--- config.mk ---
export PLATFORM = ihp-sg13g2
export DESIGN_NAME = multi_edge_trigger
export DESIGN_NICKNAME = d
export VERILOG_FILES = /design/src/rtl/multi_edge_trigger.sv
export SDC_FILE = /design/constraint.sdc
export NUM_CORES = 1
export LEC_CHECK = 0
export ABC_AREA = 1
export BUFFER_PORTS_ARGS = -buffer_cell sg13g2_buf_4
export CORE_ASPECT_RATIO = 0.7
export CORE_MARGIN = 24
export CORE_UTILIZATION = 50
export CTS_BUF_LIST = sg13g2_buf_8
export CTS_CLUSTER_SIZE = 7
export DETAILED_ROUTE_END_ITERATION = 12
export PLACE_DENSITY = 0.74
export RECOVER_POWER = 50
export SETUP_SLACK_MARGIN = 0.4
export SYNTH_ARGS = -nofsm -noshare
export SYNTH_HDL_FRONTEND = slang
export SYNTH_SLANG_ARGS = --single-unit
--- constraint.sdc ---
create_clock -name clk -period 1.5 [get_ports clk]
set_clock_uncertainty 0.1 [all_clocks]
set_input_delay 0.075 -clock clk [delete_from_list [all_inputs] [get_ports clk]]
set_output_delay 0.075 -clock clk [all_outputs]
set_load 0.01 [all_outputs]
--- src/rtl/multi_edge_trigger.sv ---
// rtl/multi_edge_trigger.sv - per-channel synchronised edge trigger with holdoff and event counters
module multi_edge_trigger #(
  parameter int N_CH        = 4,
  parameter int SYNC_STAGES = 2,
  parameter int HOLD_W      = 16,
  parameter int CNT_W       = 16
) (
  input  logic                    clk,
  input  logic                    rst,
  input  logic [N_CH-1:0]         start,
  input  logic [2*N_CH-1:0]       mode,
  input  logic [HOLD_W-1:0]       holdoff,
  input  logic                    cnt_clr,
  output logic [N_CH-1:0]         trigger,
  output logic                    trig_any,
  output logic [N_CH-1:0]         busy,
  output logic [N_CH*CNT_W-1:0]   evt_cnt
);

  typedef enum logic {
    ST_ARMED   = 1'b0,
    ST_HOLDOFF = 1'b1
  } ch_state_e;

  // Warm-up covers the sync chain refill plus the p stage, so a level held
  // through reset is never mistaken for an edge.
  localparam logic [2:0] WARM_INIT = 3'(SYNC_STAGES + 1);

  localparam logic [1:0] MODE_OFF  = 2'b00;
  localparam logic [1:0] MODE_RISE = 2'b01;
  localparam logic [1:0] MODE_FALL = 2'b10;
  localparam logic [1:0] MODE_BOTH = 2'b11;

  // Synchroniser chain: stage 0 samples the raw input, last stage is s.
  logic [SYNC_STAGES-1:0][N_CH-1:0] sync_q;
  logic [N_CH-1:0]                  s_w;
  logic [N_CH-1:0]                  p_q;

  logic [2:0]                       warm_q;
  logic [2:0]                       warm_d;
  logic                             warm_done;

  logic [N_CH-1:0]                  rise_w;
  logic [N_CH-1:0]                  fall_w;
  logic [N_CH-1:0]                  qual_w;

  ch_state_e                        state_q [N_CH];
  ch_state_e                        state_d [N_CH];
  logic [HOLD_W-1:0]                hc_q    [N_CH];
  logic [HOLD_W-1:0]                hc_d    [N_CH];

  logic [N_CH-1:0]                  trigger_q;
  logic [N_CH-1:0]                  trigger_d;

  logic [CNT_W-1:0]                 cnt_q   [N_CH];
  logic [CNT_W-1:0]                 cnt_d   [N_CH];

  assign s_w       = sync_q[SYNC_STAGES-1];
  assign warm_done = (warm_q == 3'd0);

  // Shift every input through the synchroniser and keep one delayed copy of s.
  always_ff @(posedge clk) begin
    if (rst) begin
      sync_q <= '0;
      p_q    <= '0;
    end else begin
      sync_q <= {sync_q[SYNC_STAGES-2:0], start};
      p_q    <= s_w;
    end
  end

  // Count down the post-reset window during which edges are not qualified.
  always_comb begin
    warm_d = warm_q;
    if (!warm_done) begin
      warm_d = warm_q - 3'd1;
    end
  end

  // Warm-up counter register, reloaded on every reset clock.
  always_ff @(posedge clk) begin
    if (rst) begin
      warm_q <= WARM_INIT;
    end else begin
      warm_q <= warm_d;
    end
  end

  // Per-channel edge qualifier selected by the live mode bits.
  always_comb begin
    rise_w = s_w & ~p_q;
    fall_w = ~s_w & p_q;
    qual_w = '0;
    for (int i = 0; i < N_CH; i++) begin
      unique case (mode[2*i +: 2])
        MODE_OFF:  qual_w[i] = 1'b0;
        MODE_RISE: qual_w[i] = rise_w[i];
        MODE_FALL: qual_w[i] = fall_w[i];
        MODE_BOTH: qual_w[i] = rise_w[i] | fall_w[i];
        default:   qual_w[i] = 1'b0;
      endcase
    end
  end

  // Channel FSM next state: fire from ARMED, otherwise count down the holdoff.
  // holdoff is only looked at on the firing clock so later changes cannot
  // stretch or shorten a holdoff already running.
  always_comb begin
    trigger_d = '0;
    for (int i = 0; i < N_CH; i++) begin
      state_d[i] = state_q[i];
      hc_d[i]    = hc_q[i];
      unique case (state_q[i])
        ST_ARMED: begin
          if (qual_w[i] && warm_done) begin
            trigger_d[i] = 1'b1;
            hc_d[i]      = holdoff;
            if (holdoff != '0) begin
              state_d[i] = ST_HOLDOFF;
            end
          end
        end
        ST_HOLDOFF: begin
          // Edges are dropped here, not remembered for later.
          if ((hc_q[i] == '0) || (hc_q[i] == HOLD_W'(1))) begin
            hc_d[i]    = '0;
            state_d[i] = ST_ARMED;
          end else begin
            hc_d[i] = hc_q[i] - HOLD_W'(1);
          end
        end
        default: begin
          hc_d[i]    = '0;
          state_d[i] = ST_ARMED;
        end
      endcase
    end
  end

  // Channel state, holdoff counters and the registered trigger pulses.
  always_ff @(posedge clk) begin
    if (rst) begin
      for (int i = 0; i < N_CH; i++) begin
        state_q[i] <= ST_ARMED;
        hc_q[i]    <= '0;
      end
      trigger_q <= '0;
    end else begin
      for (int i = 0; i < N_CH; i++) begin
        state_q[i] <= state_d[i];
        hc_q[i]    <= hc_d[i];
      end
      trigger_q <= trigger_d;
    end
  end

  // Event counters advance at the end of each trigger cycle and saturate;
  // a clear in that same cycle still records the trigger being retired.
  always_comb begin
    for (int i = 0; i < N_CH; i++) begin
      cnt_d[i] = cnt_q[i];
      if (cnt_clr) begin
        cnt_d[i] = CNT_W'(trigger_q[i]);
      end else if (trigger_q[i] && (cnt_q[i] != '1)) begin
        cnt_d[i] = cnt_q[i] + CNT_W'(1);
      end
    end
  end

  // Event counter registers.
  always_ff @(posedge clk) begin
    if (rst) begin
      for (int i = 0; i < N_CH; i++) begin
        cnt_q[i] <= '0;
      end
    end else begin
      for (int i = 0; i < N_CH; i++) begin
        cnt_q[i] <= cnt_d[i];
      end
    end
  end

  // Output mapping.
  always_comb begin
    for (int i = 0; i < N_CH; i++) begin
      busy[i] = (state_q[i] == ST_HOLDOFF);
    end
  end

  for (genvar g = 0; g < N_CH; g++) begin : g_cnt_out
    assign evt_cnt[CNT_W*g +: CNT_W] = cnt_q[g];
  end

  assign trigger  = trigger_q;
  assign trig_any = |trigger_q;

endmodule

# [After elaboration in Yosys (flattened, before gate mapping)]
# Memories as Yosys holds them, arrays and structs flattened.
# Cells that the tools add are included.
[totals] in_bits=31 output_inout_bits=73 word_cells=147 ramBits=132 register_bits=19 n_memories=3
[mem_list] name="cnt_q" depth=4 word_bits=16 rd=4 rd_clocked_by_memory_dff=0 write_ports=4 line_no="55" rtl="logic [CNT_W-1:0] cnt_q [N_CH];"
[mem_list] name="hc_q" depth=4 word_bits=16 rd=4 rd_clocked_by_memory_dff=0 write_ports=4 line_no="49" rtl="logic [HOLD_W-1:0] hc_q [N_CH];"
[mem_list] name="state_q" depth=4 word_bits=1 rd=4 rd_clocked_by_memory_dff=0 write_ports=4 line_no="47" rtl="ch_state_e state_q [N_CH];"
[classes] mux=56 n_eq_ne=20 bitwise=24 add_sub_neg=9 reduce_logical=27
[ops] operator="2-to-1 mux 16 bit" count=24
[ops] operator="one-hot mux 16 bit (2 select lines)" count=4
[ops] operator="adder 16 x 1 -> 16 bit, second input constant" count=4
[ops] operator="== test 16 x 1 -> 1 bit, second input constant" count=4
[ops] operator="zero test 16 bit" count=4
[ops] operator="!= test 16 bit, second input constant" count=4
[ops] operator="subtractor 16 x 1 -> 16 bit, second input constant" count=4
[ops] operator="2-to-1 mux 1 bit" count=20
[ops] operator="== test 2 bit, second input constant" count=8
[ops] operator="OR 1 bit" count=16
[ops] operator="one-hot mux 1 bit (4 select lines)" count=4
[ops] operator="nonzero test 16 bit" count=1
[ops] operator="bitwise AND 4 bit" count=2
[ops] operator="== test 2 x 1 -> 1 bit, second input constant" count=4
[ops] operator="logical AND 1 bit" count=8
[ops] operator="zero test 2 bit" count=4
[ops] operator="inverter 4 bit" count=2
[ops] operator="one-hot mux 1 bit (2 select lines)" count=4
[ops] operator="OR reduction 2 bit" count=4
[ops] operator="logical OR 1 bit" count=4
[ops] operator="inverter 1 bit" count=4
[ops] operator="OR reduction 4 bit" count=1
[ops] operator="zero test 3 bit" count=1
[ops] operator="subtractor 3 x 1 -> 3 bit, second input constant" count=1

# [Logic depth before layout (Yosys ltp)]
# Gate-level depths: netlist (run 1).
[depth] word_depth=8 ltp_mapped=14

# [Worst setup path after synthesis (run 1)]
# No wires, ideal clock.
[synth_path] path_type="register to register" startpoint="memory cnt_q[3][0] (netlist: cnt_q[0][48])" endpoint="memory cnt_q[3][10] (netlist: cnt_q[0][58])" required_time_ns=1.281 arrival_ns=1.349 slack_ns=-0.068 path_stages_with_launch=15 n_path_buf=3 path_cell_list="dfrbpq_1 -> nand3_1 -> buf_2 -> nor3_2 -> nand2_2 -> nor2b_2 -> nand3_1 -> nor2_2 -> nand3_1 -> buf_4 -> nand2_2 -> buf_8 -> nor2_1 -> nor2_1 -> nor2_1"
[synth_lines] element="start, declared" line_no="55"

==> run_results.csv, run 1 <==
group,metric,value,unit
grt,grt_pass1_wl,59230,um
timing,drv_fanout,1,
yosys,ys_seq_elements,151,
die,coreArea,30130,um2
die,die-area,50330,um2
pwr,peakVddDrop,9.064,mV
yosys,yosysSeqAreaShare,47.90,%
worst_setup_path,timing.rr.start,"cnt_q[0][1]",
worst_setup_path,worstPathRequired,1.57,ns
placement,placed_cells,1392,
worst_setup_path,crit_type,"reg2reg",
yosys,avgSynthCellArea,14.33,um2
yosys,yosysWarnings,1,
drt,dr_wl_metal3,17180,um
clock_network,tritoncts,"done",
worst_setup_path,r2r_slack,-0.19,ns
job,maxCapViolCount,0,
placement,place.port_buffers,103,
placement,place.gp.congestion,0.5065,
final_layout,seqCellArea,7450,um2
timing,period_share,112.8,%
drt,metal2Wirelength,20520,um
die,tap_cells,0,
final_layout,finalNetCount,1701,
final_layout,instances_no_fill,1680,
hold_path,hp-class,"in2reg",
timing,rsz0062_at_grt,"yes",
pwr,leakagePower,0.6274,uW
status,violations,"fanout limit, setup timing",
drt,first_pass_iters,5,
final_layout,multi_input_area,7615,um2
grt,grt.overflow.total,0,
worst_setup_path,worstPathArrival,1.76,ns
clock_network,cts.sinks,151,
die,boundaryPins,104,
drt,metal4_length,2725,um
final_layout,fillers,1322,
placement,dp_hpwl,25750,um
final_layout,area_growth,48.08,%
die,die_y,195.0,um
worst_setup_path,end_kind,"flip-flop",
timing,worst_slack,-0.1924,ns
timing,setup_viol,29,
timing,period_minus_slack,1.692,ns
timing,max_freq,0.5909,GHz
timing,hold_viol_final,0,
yosys,synth_cell_types,30,
worst_setup_path,timing.rr.end,"cnt_q[0][8]",
worst_setup_path,cp_max_fo,2,
die,fp-row-count,38,
drt,final_antenna_net_count,0,
clock_network,cts_max_level,5,
hold_path,hp-start,"rst",
hold_path,whs_endpoint,"cnt_q[0][32]",
timing,finalSetupTns,-2.437,ns
yosys,netlist_area,15440,um2
worst_setup_path,crit_path_start,"cnt_q[0][1]",
drt,routedWlPerCell,24.15,um
worst_setup_path,r2r_cells,14,
drt,vias,9545,
placement,dp_slack,-0.04618,ns
timing,slew_headroom,90.28,%
clock_network,clk_pin_slew,0.03,ns
drt,via_per_inst,5.682,
grt,antenna_found_initial,0,
final_layout,antenna_cells,0,
timing,drv_slew,0,
timing,worstMarginPinSlew,0.2437,ns
final_layout,drive_above_1_share,28.21,%
hold_path,whs_path_depth,3,
worst_setup_path,crit_path_start_kind,"flip-flop",
grt,grt_pass1_vias,9161,
clock_network,numCtsBuffers,49,
drt,drt_iter0_drc,712,
yosys,synthCells,1078,
yosys,synth_flop_cell,"dfrbpq_1",
die,initial_utilization,51.26,%
grt,track_usage,9.849,%
grt,grt_max_degree,17,
clock_network,cts_buffer_depth,3,
clock_network,cts_root_buf,"buf_8",
drt,wl,40570,um
clock_network,insertion_delay,0.30,ns
status,status,"finished, violations left",
pwr,p_per_area,431.1,nW/um2
die,dieWidth,258.1,um
drt,drc,0,
## area by class of cell
class	instances	area share [%]
inverter	104	2.848
sequential	151	32.57
clock buffer	49	5.054
multi-input combinational	762	33.30
timing repair buffer	451	21.15
tie	151	4.792
clock inverter	12	0.2856
## layout by cell type (no fill, tap or decap), drive strengths merged
cell type	n
nor4	12
nand3b	6
nand3	59
nor3	22
inv	116
nand2	138
a21o	10
o21ai	156
a221oi	27
nand4	8
nand2b	20
dlygate4sd3	24
xor2	1
and2	6
xnor2	12
and3	1
a21oi	77
buf	456
nor2	170
nor2b	30
tiehi	151
a22oi	7
dlygate4sd2	20
dfrbpq	151
## worst max-delay path, cell delays in order (launching register included)
cell and delay [ns]:
dfrbpq_2 0.19, nand3_1 0.16, nor3_2 0.12, buf_1 0.12, nand2_2 0.07, buf_1 0.08
buf_1 0.06, buf_1 0.06, buf_1 0.06, buf_1 0.06, buf_1 0.07, buf_2 0.09
xnor2_1 0.12, nand3_1 0.11, a21oi_1 0.09
## timing repair
action,in CTS,in global routing
pin swaps,90,95
hold endpoints to repair,71,0
hold buffers,24,0
setup buffers,141,62
setup endpoints to repair,137,139
resized for setup,188,105
## metrics by stage
stage | utilization, % | instance area, um2 | total power (uW) | hold WS [ns]
finish | 75.91 | 22870 | 9859 | 0.08042
global route | 75.91 | 22870 | 10130 | 0.07293
CTS | 73.42 | 22120 | 9799 | 0.001514
detailed placement | 61.95 | 18660 | 5982 | 0.1331
global placement | 61.95 | 18660 | 5976 | 0.1284
floorplan | - | 16820 | 5828 | 0.06513
## synth_stat cells (2+ instances only)
library cell	count	area [um2]
dfrbpq_1	151	7397
a21o_1	10	127.0
nand4_1	8	87.09
nor4_1	11	119.8
buf_2	3	27.22
nand3b_1	6	76.20
a22oi_1	7	75.94
nor2_2	27	293.9
nand3_1	59	535.2
inv_1	104	566.1
and2_1	6	54.43
buf_8	7	165.1
a221oi_1	27	391.9
o21ai_1	156	1415
nor2_1	143	1038
buf_4	5	72.58
nand2_1	133	965.3
xnor2_1	12	174.2
nor3_2	9	147.0
buf_1	45	326.6
nor3_1	13	117.9
a21oi_1	77	698.5
nor2b_2	2	25.40
nand2_2	5	54.43
nand2b_1	20	181.4
nor2b_1	28	254.0
## power breakdown
group | switching (uW) | internal [uW]
clock network | 1310 | 2410
logic | 349 | 256
registers | 18.4 | 5510
total | 1680 | 8180
## how the worst max path moves through the flow
stage,end,cells after the start
2_1_floorplan,cnt_q[0][58],14
3_3_place_gp,cnt_q[0][14],12
3_5_place_dp,cnt_q[0][40],10
4_1_cts,cnt_q[0][20],9
5_1_grt,cnt_q[0][8],14
6_report,cnt_q[0][8],14
## kinds of logic (layout without fill, tap and decap cells)
logic type / count (synthesis) / count (layout) / synth area share, %
AOI/OAI and AO/OA: 277 / 277 / 17.54
xor gates and xnor gates: 13 / 13 / 1.222
buffers and inverters: 164 / 616 / 7.495
DFF: 151 / 151 / 47.90
other: 1 / 151 / 0.04699
and+or+nand+nor: 472 / 472 / 25.80
## registers in the layout (all words and copies together) (netlist names)
name,count
cnt_q,64
hc_q,64
p_q,4
s_w,4
state_q,4
sync_q,4
trigger,4
warm_q,3
## layer usage
layer	global-route usage, %	vias to the layer above	part of all wire [%]
Metal5	0	-	0.36
Metal4	0.2377	21	6.7
Metal3	16.13	469	42
Metal1	-	4775	-
Metal2	23.76	4280	51
Note: power is estimated with default switching activity, not from simulation.
==> run 2: changes to the inputs <==
Settings changed: CORE_ASPECT_RATIO 0.7 to default, CTS_CLUSTER_SIZE 7 to default.
==> run_results.csv, run 2 (synthesis gave the netlist of run 1 again) <==
group,metric,value,unit
status,status,"finished, violations left",
status,violations,"fanout limit, setup timing",
die,fp-row-count,45,
drt,vias,9485,
placement,place.port_buffers,103,
hold_path,hp-class,"in2reg",
timing,hold_ws,0.01122,ns
die,boundaryPins,104,
hold_path,whs_endpoint,"cnt_q[0][32]",
die,initial_utilization,51.68,%
clock_network,clk_pin_slew,0.03,ns
clock_network,cts_root_buf,"buf_8",
timing,drv_fanout,1,
worst_setup_path,timing.rr.start,"cnt_q[0][34]",
worst_setup_path,cp_common_cell,"nand3_1",
clock_network,cts.sinks,151,
timing,period_share,107.2,%
final_layout,instances_no_fill,1663,
die,die-area,50060,um2
die,tap_cells,0,
worst_setup_path,cp_slowest_cell,"nand4_1",
final_layout,reg_top3,"cnt_q: 64 flops, hc_q: 64 flops",
drt,drc,0,
worst_setup_path,crit_path_start_kind,"flip-flop",
final_layout,final_cell_mix,"buf_1 (222), o21ai_1 (156), tiehi (151)",
die,coreArea,29880,um2
drt,dr_wl_metal3,16300,um
grt,grt_pass1_vias,9170,
pwr,leakagePower,0.6288,uW
worst_setup_path,end_kind,"flip-flop",
die,die_y,223.8,um
timing,period_minus_slack,1.608,ns
worst_setup_path,cpPeakStageDelay,0.22,ns
drt,wl,39520,um
clock_network,cts_max_level,5,
pwr,power,9890,uW
grt,grt_max_degree,17,
worst_setup_path,crit_chain,"nand3_1 -> nor3_2 -> nand4_1 -> nor3_2 -> nand3_1 -> buf_1 -> buf_2 -> nand3_1 -> nand2_1 -> a21oi_2",
pwr,p_per_area,428.6,nW/um2
drt,final_antenna_net_count,0,
worst_setup_path,cp_max_fo,4,
final_layout,drive_above_1_share,31.45,%
clock_network,tritoncts,"done",
timing,worst_slack,-0.1078,ns
drt,first_pass_iters,5,
worst_setup_path,r2r_cells,10,
drt,via_per_inst,5.704,
placement,dp_hpwl,24980,um
grt,grt.overflow.total,0,
worst_setup_path,timing.rr.end,"cnt_q[0][44]",
clock_network,cts_buffer_depth,3,
timing,drv_slew,0,
drt,metal4_length,2798,um
grt,grt_pass1_wl,58850,um
hold_path,hp-start,"cnt_clr",
timing,setup_viol,47,
drt,drt_iter0_drc,621,
clock_network,numCtsBuffers,49,
worst_setup_path,worstPathRequired,1.58,ns
grt,track_usage,9.823,%
worst_setup_path,crit_family,"simple AND/OR/NAND/NOR gates",
hold_path,whs_path_depth,4,
worst_setup_path,r2r_slack,-0.11,ns
pwr,peakVddDrop,8.786,mV
clock_network,insertion_delay,0.31,ns
timing,worstMarginPinSlew,0.2433,ns
timing,max_freq,0.6220,GHz
die,dieWidth,223.8,um
final_layout,antenna_cells,0,
final_layout,area_growth,49.40,%
drt,routedWlPerCell,23.77,um
placement,placed_cells,1397,
grt,antenna_found_initial,0,
placement,place.gp.congestion,0.5537,
worst_setup_path,critical_path_buf_inv_count,2,
job,maxCapViolCount,0,
timing,rsz0062_at_grt,"yes",
final_layout,finalNetCount,1683,
final_layout,final_common_cell,"buf_1",
worst_setup_path,worstPathArrival,1.69,ns
timing,slew_headroom,90.30,%
timing,hold_viol_final,0,
worst_setup_path,crit_type,"reg2reg",
drt,metal2Wirelength,20320,um
-- run 2: cell types whose count changed in the layout (fill, tap and decap cells not counted), sizes merged --
| cell | before | now |
|---|---|---|
| dlygate4sd2 | 20 | 10 |
| dlygate4sd3 | 24 | 23 |
| inv | 116 | 117 |
| buf | 456 | 449 |
-- run 2: timing repair --
action	4_1_cts	5_1_grt
gates resized for setup	212	114
endpoints found under the hold margin	67	0
pin swaps	110	109
setup endpoints to repair	134	151
setup buffers	130	50
hold buffers	24	0
-- run 2: worst max path at each step --
stage                 start            to  slack [ns]  cells past startpoint
2_1_floorplan  cnt_q[0][48]  cnt_q[0][58]       -0.04                     14
3_3_place_gp   cnt_q[0][33]  cnt_q[0][32]        0.06                      9
3_5_place_dp   cnt_q[0][52]  cnt_q[0][55]       -0.02                     12
4_1_cts         cnt_q[0][0]   cnt_q[0][1]      -0.003                     12
5_1_grt        cnt_q[0][50]  cnt_q[0][57]       -0.22                     12
6_report       cnt_q[0][34]  cnt_q[0][44]       -0.11                     10
-- run 2: layer usage --
layer / GRT usage (%) / up-vias / part of all wire (%)
Metal5: 0 / - / 0.25
Metal4: 0.6568 / 6 / 7.1
Metal3: 15.16 / 469 / 41
Metal2: 24.56 / 4256 / 51
Metal1: - / 4754 / -
-- run 2: through the flow --
| step | worst slack, ns | utilization, % | area, um2 | setup TNS, ns |
|---|---|---|---|---|
| 5_1_grt | -0.2200 | 77.21 | 23070 | -8.232 |
| 3_5_place_dp | -0.02326 | 62.50 | 18680 | -0.2081 |
| 6_report | -0.1078 | 77.21 | 23070 | -1.931 |
| 2_1_floorplan | -0.04253 | - | 16820 | -1.156 |
| 3_3_place_gp | 0.05785 | 62.50 | 18680 | 0 |
| 4_1_cts | -0.003354 | 74.41 | 22240 | -0.009326 |
-- run 2: power by group --
part | internal [uW] | switching [uW]
clock | 2410 | 1310
combinational | 273 | 362
sequential | 5510 | 19.0
total | 8200 | 1690
-- run 2: worst reg2reg max path: cells and delay by family, from the launching register on --
family	cells	stage delay (ns)
flip-flops	1	0.19
buffers and inverters	2	0.20
AO/OA/AOI/OAI	1	0.07
AND/OR/NAND/NOR	7	0.93
-- run 2: final cells by class --
cell class | count | area (um2)
timing repair buffer | 433 | 4932
clock inverter | 13 | 70.76
clock buffer | 49 | 1156
sequential | 151 | 7455
inverter | 104 | 662.3
multi-input combinational | 762 | 7702
fill | 1190 | 6809
tie | 151 | 1096
==> run 3: changes to the inputs <==
Settings changed: CTS_CLUSTER_DIAMETER from default to 150, TNS_END_PERCENT from default to 50.
==> run_results.csv, run 3 (synthesis gave the netlist of run 1 again) <==
group,metric,value,unit
timing,drv_fanout,1,
final_layout,area_growth,45.91,%
pwr,leakagePower,0.6317,uW
placement,dp_hpwl,24670,um
timing,hold_viol_final,0,
worst_setup_path,cp_max_fo,2,
placement,place.gp.congestion,0.5417,
drt,drc,0,
die,die_y,223.8,um
timing,max_freq,0.6329,GHz
clock_network,tritoncts,"done",
status,status,"finished, violations left",
drt,final_antenna_net_count,0,
final_layout,final_cell_mix,"buf_1 (213), o21ai_1 (156), tiehi (151)",
timing,worst_slack,-0.08004,ns
placement,place.port_buffers,103,
worst_setup_path,cp_common_cell,"buf_1",
die,fp-row-count,45,
timing,rsz0062_at_grt,"yes",
clock_network,clk_pin_slew,0.03,ns
worst_setup_path,r2r_cells,16,
final_layout,reg_top3,"cnt_q: 64 flops, hc_q: 64 flops",
timing,period_share,105.3,%
timing,worstMarginPinSlew,0.2647,ns
grt,grt_max_degree,17,
worst_setup_path,crit_path_start_kind,"flip-flop",
final_layout,fillers,1290,
die,tap_cells,0,
placement,placed_cells,1407,
die,initial_utilization,51.68,%
clock_network,cts_buffer_depth,3,
timing,finalSetupTns,-0.3933,ns
die,dieWidth,223.8,um
final_layout,finalNetCount,1660,
clock_network,insertion_delay,0.30,ns
worst_setup_path,worstPathRequired,1.58,ns
clock_network,cts_max_level,5,
worst_setup_path,end_kind,"flip-flop",
drt,first_pass_iters,5,
placement,dp_slack,-0.03679,ns
timing,hold_ws,0.03564,ns
timing,period_minus_slack,1.580,ns
pwr,p_per_area,436.1,nW/um2
timing,drv_slew,0,
job,maxCapViolCount,0,
die,boundaryPins,104,
worst_setup_path,crit_chain,"nand3_1 -> nor3_2 -> buf_1 -> buf_1 -> buf_1 -> buf_1 -> buf_1 -> buf_1 -> buf_1 -> buf_1 -> buf_1 -> buf_1 -> buf_1 -> nor2b_2 -> nor2_1 -> nor2_1",
drt,drt_iter0_drc,581,
final_layout,final_common_cell,"buf_1",
drt,routedWlPerCell,23.15,um
status,violations,"fanout limit, setup timing",
worst_setup_path,crit_type,"reg2reg",
pwr,peakVddDrop,8.246,mV
die,die-area,50060,um2
grt,grt.overflow.total,0,
clock_network,numCtsBuffers,49,
final_layout,instances_no_fill,1638,
timing,setup_viol,17,
final_layout,antenna_cells,0,
worst_setup_path,cp_slowest_cell,"dfrbpq_2",
worst_setup_path,cpPeakStageDelay,0.18,ns
clock_network,cts_root_buf,"buf_8",
grt,track_usage,9.516,%
drt,via_per_inst,5.595,
grt,grt_pass1_vias,8921,
hold_path,whs_path_depth,4,
clock_network,cts.sinks,151,
drt,wl,37920,um
final_layout,drive_above_1_share,30.10,%
die,coreArea,29880,um2
hold_path,hp-class,"in2reg",
placement,place_area,18700,um2
final_layout,fin_area,22530,um2
grt,grt_pass1_wl,57440,um
drt,vias,9165,
worst_setup_path,worstPathArrival,1.66,ns
grt,antenna_found_initial,0,
timing,slew_headroom,89.44,%
-- run 3: cell types whose count changed in the layout (fill, tap and decap cells not counted), moves of 4 or more --
cell / previous run / this run
a21oi_1: 41 / 47
a21oi_2: 36 / 30
buf_1: 222 / 213
buf_8: 88 / 77
inv_1: 84 / 91
inv_2: 25 / 17
nor2_1: 73 / 78
nor2_2: 97 / 92
nor3_1: 2 / 6
nor3_2: 20 / 16
-- run 3: critical path: cells and delay by family, from the launching register on --
family,cells,cell delay [ns]
buffers and inverters,11,0.76
DFF,1,0.18
and+or+nand+nor,5,0.43
-- run 3: repair_timing --
item	in CTS	in global routing
pin swaps	65	143
gates cloned	0	0
hold endpoints to repair	69	0
setup buffers	108	40
resized for setup	104	197
endpoints found under the setup margin	137	136
hold buffers	23	0
-- run 3: stage by stage --
stage | utilization [%] | total power [uW]
2_1_floorplan | - | 5813
3_3_place_gp | 62.57 | 5962
3_5_place_dp | 62.57 | 5970
4_1_cts | 72.01 | 9772
5_1_grt | 75.41 | 10120
6_report | 75.41 | 9828
-- run 3: power breakdown --
part	switching, uW	total (uW)	internal, uW
clock	1300	3710	2410
sequential	18.7	5530	5510
combinational	344	592	248
total	1660	9830	8170
-- run 3: area by class of cell --
type | instances | area, um2 | area share, %
Clock buffer | 49 | 1156 | 5.129
Inverter | 104 | 642.3 | 2.850
Timing Repair Buffer | 410 | 4453 | 19.76
Clock inverter | 11 | 59.88 | 0.2657
Tie cell | 151 | 1096 | 4.863
Multi-Input combinational cell | 762 | 7675 | 34.06
Sequential cell | 151 | 7454 | 33.08
-- run 3: worst paths after layout --
kind                            slack (ns)            to    startpoint
worst max-delay path                 -0.08  cnt_q[0][55]  cnt_q[0][48]
worst min-delay path                  0.04    hc_q[1][9]           rst
worst max register to register       -0.08  cnt_q[0][55]  cnt_q[0][48]
worst min register to register        0.16        s_w[0]     sync_q[0]
-- run 3: routing by layer --
layer	up-vias	track usage, %	wire length, um
Metal1	4713	-	-
Metal2	4070	24.36	20020
Metal3	374	14.66	15630
Metal4	8	0.09507	2226
Metal5	-	0	46
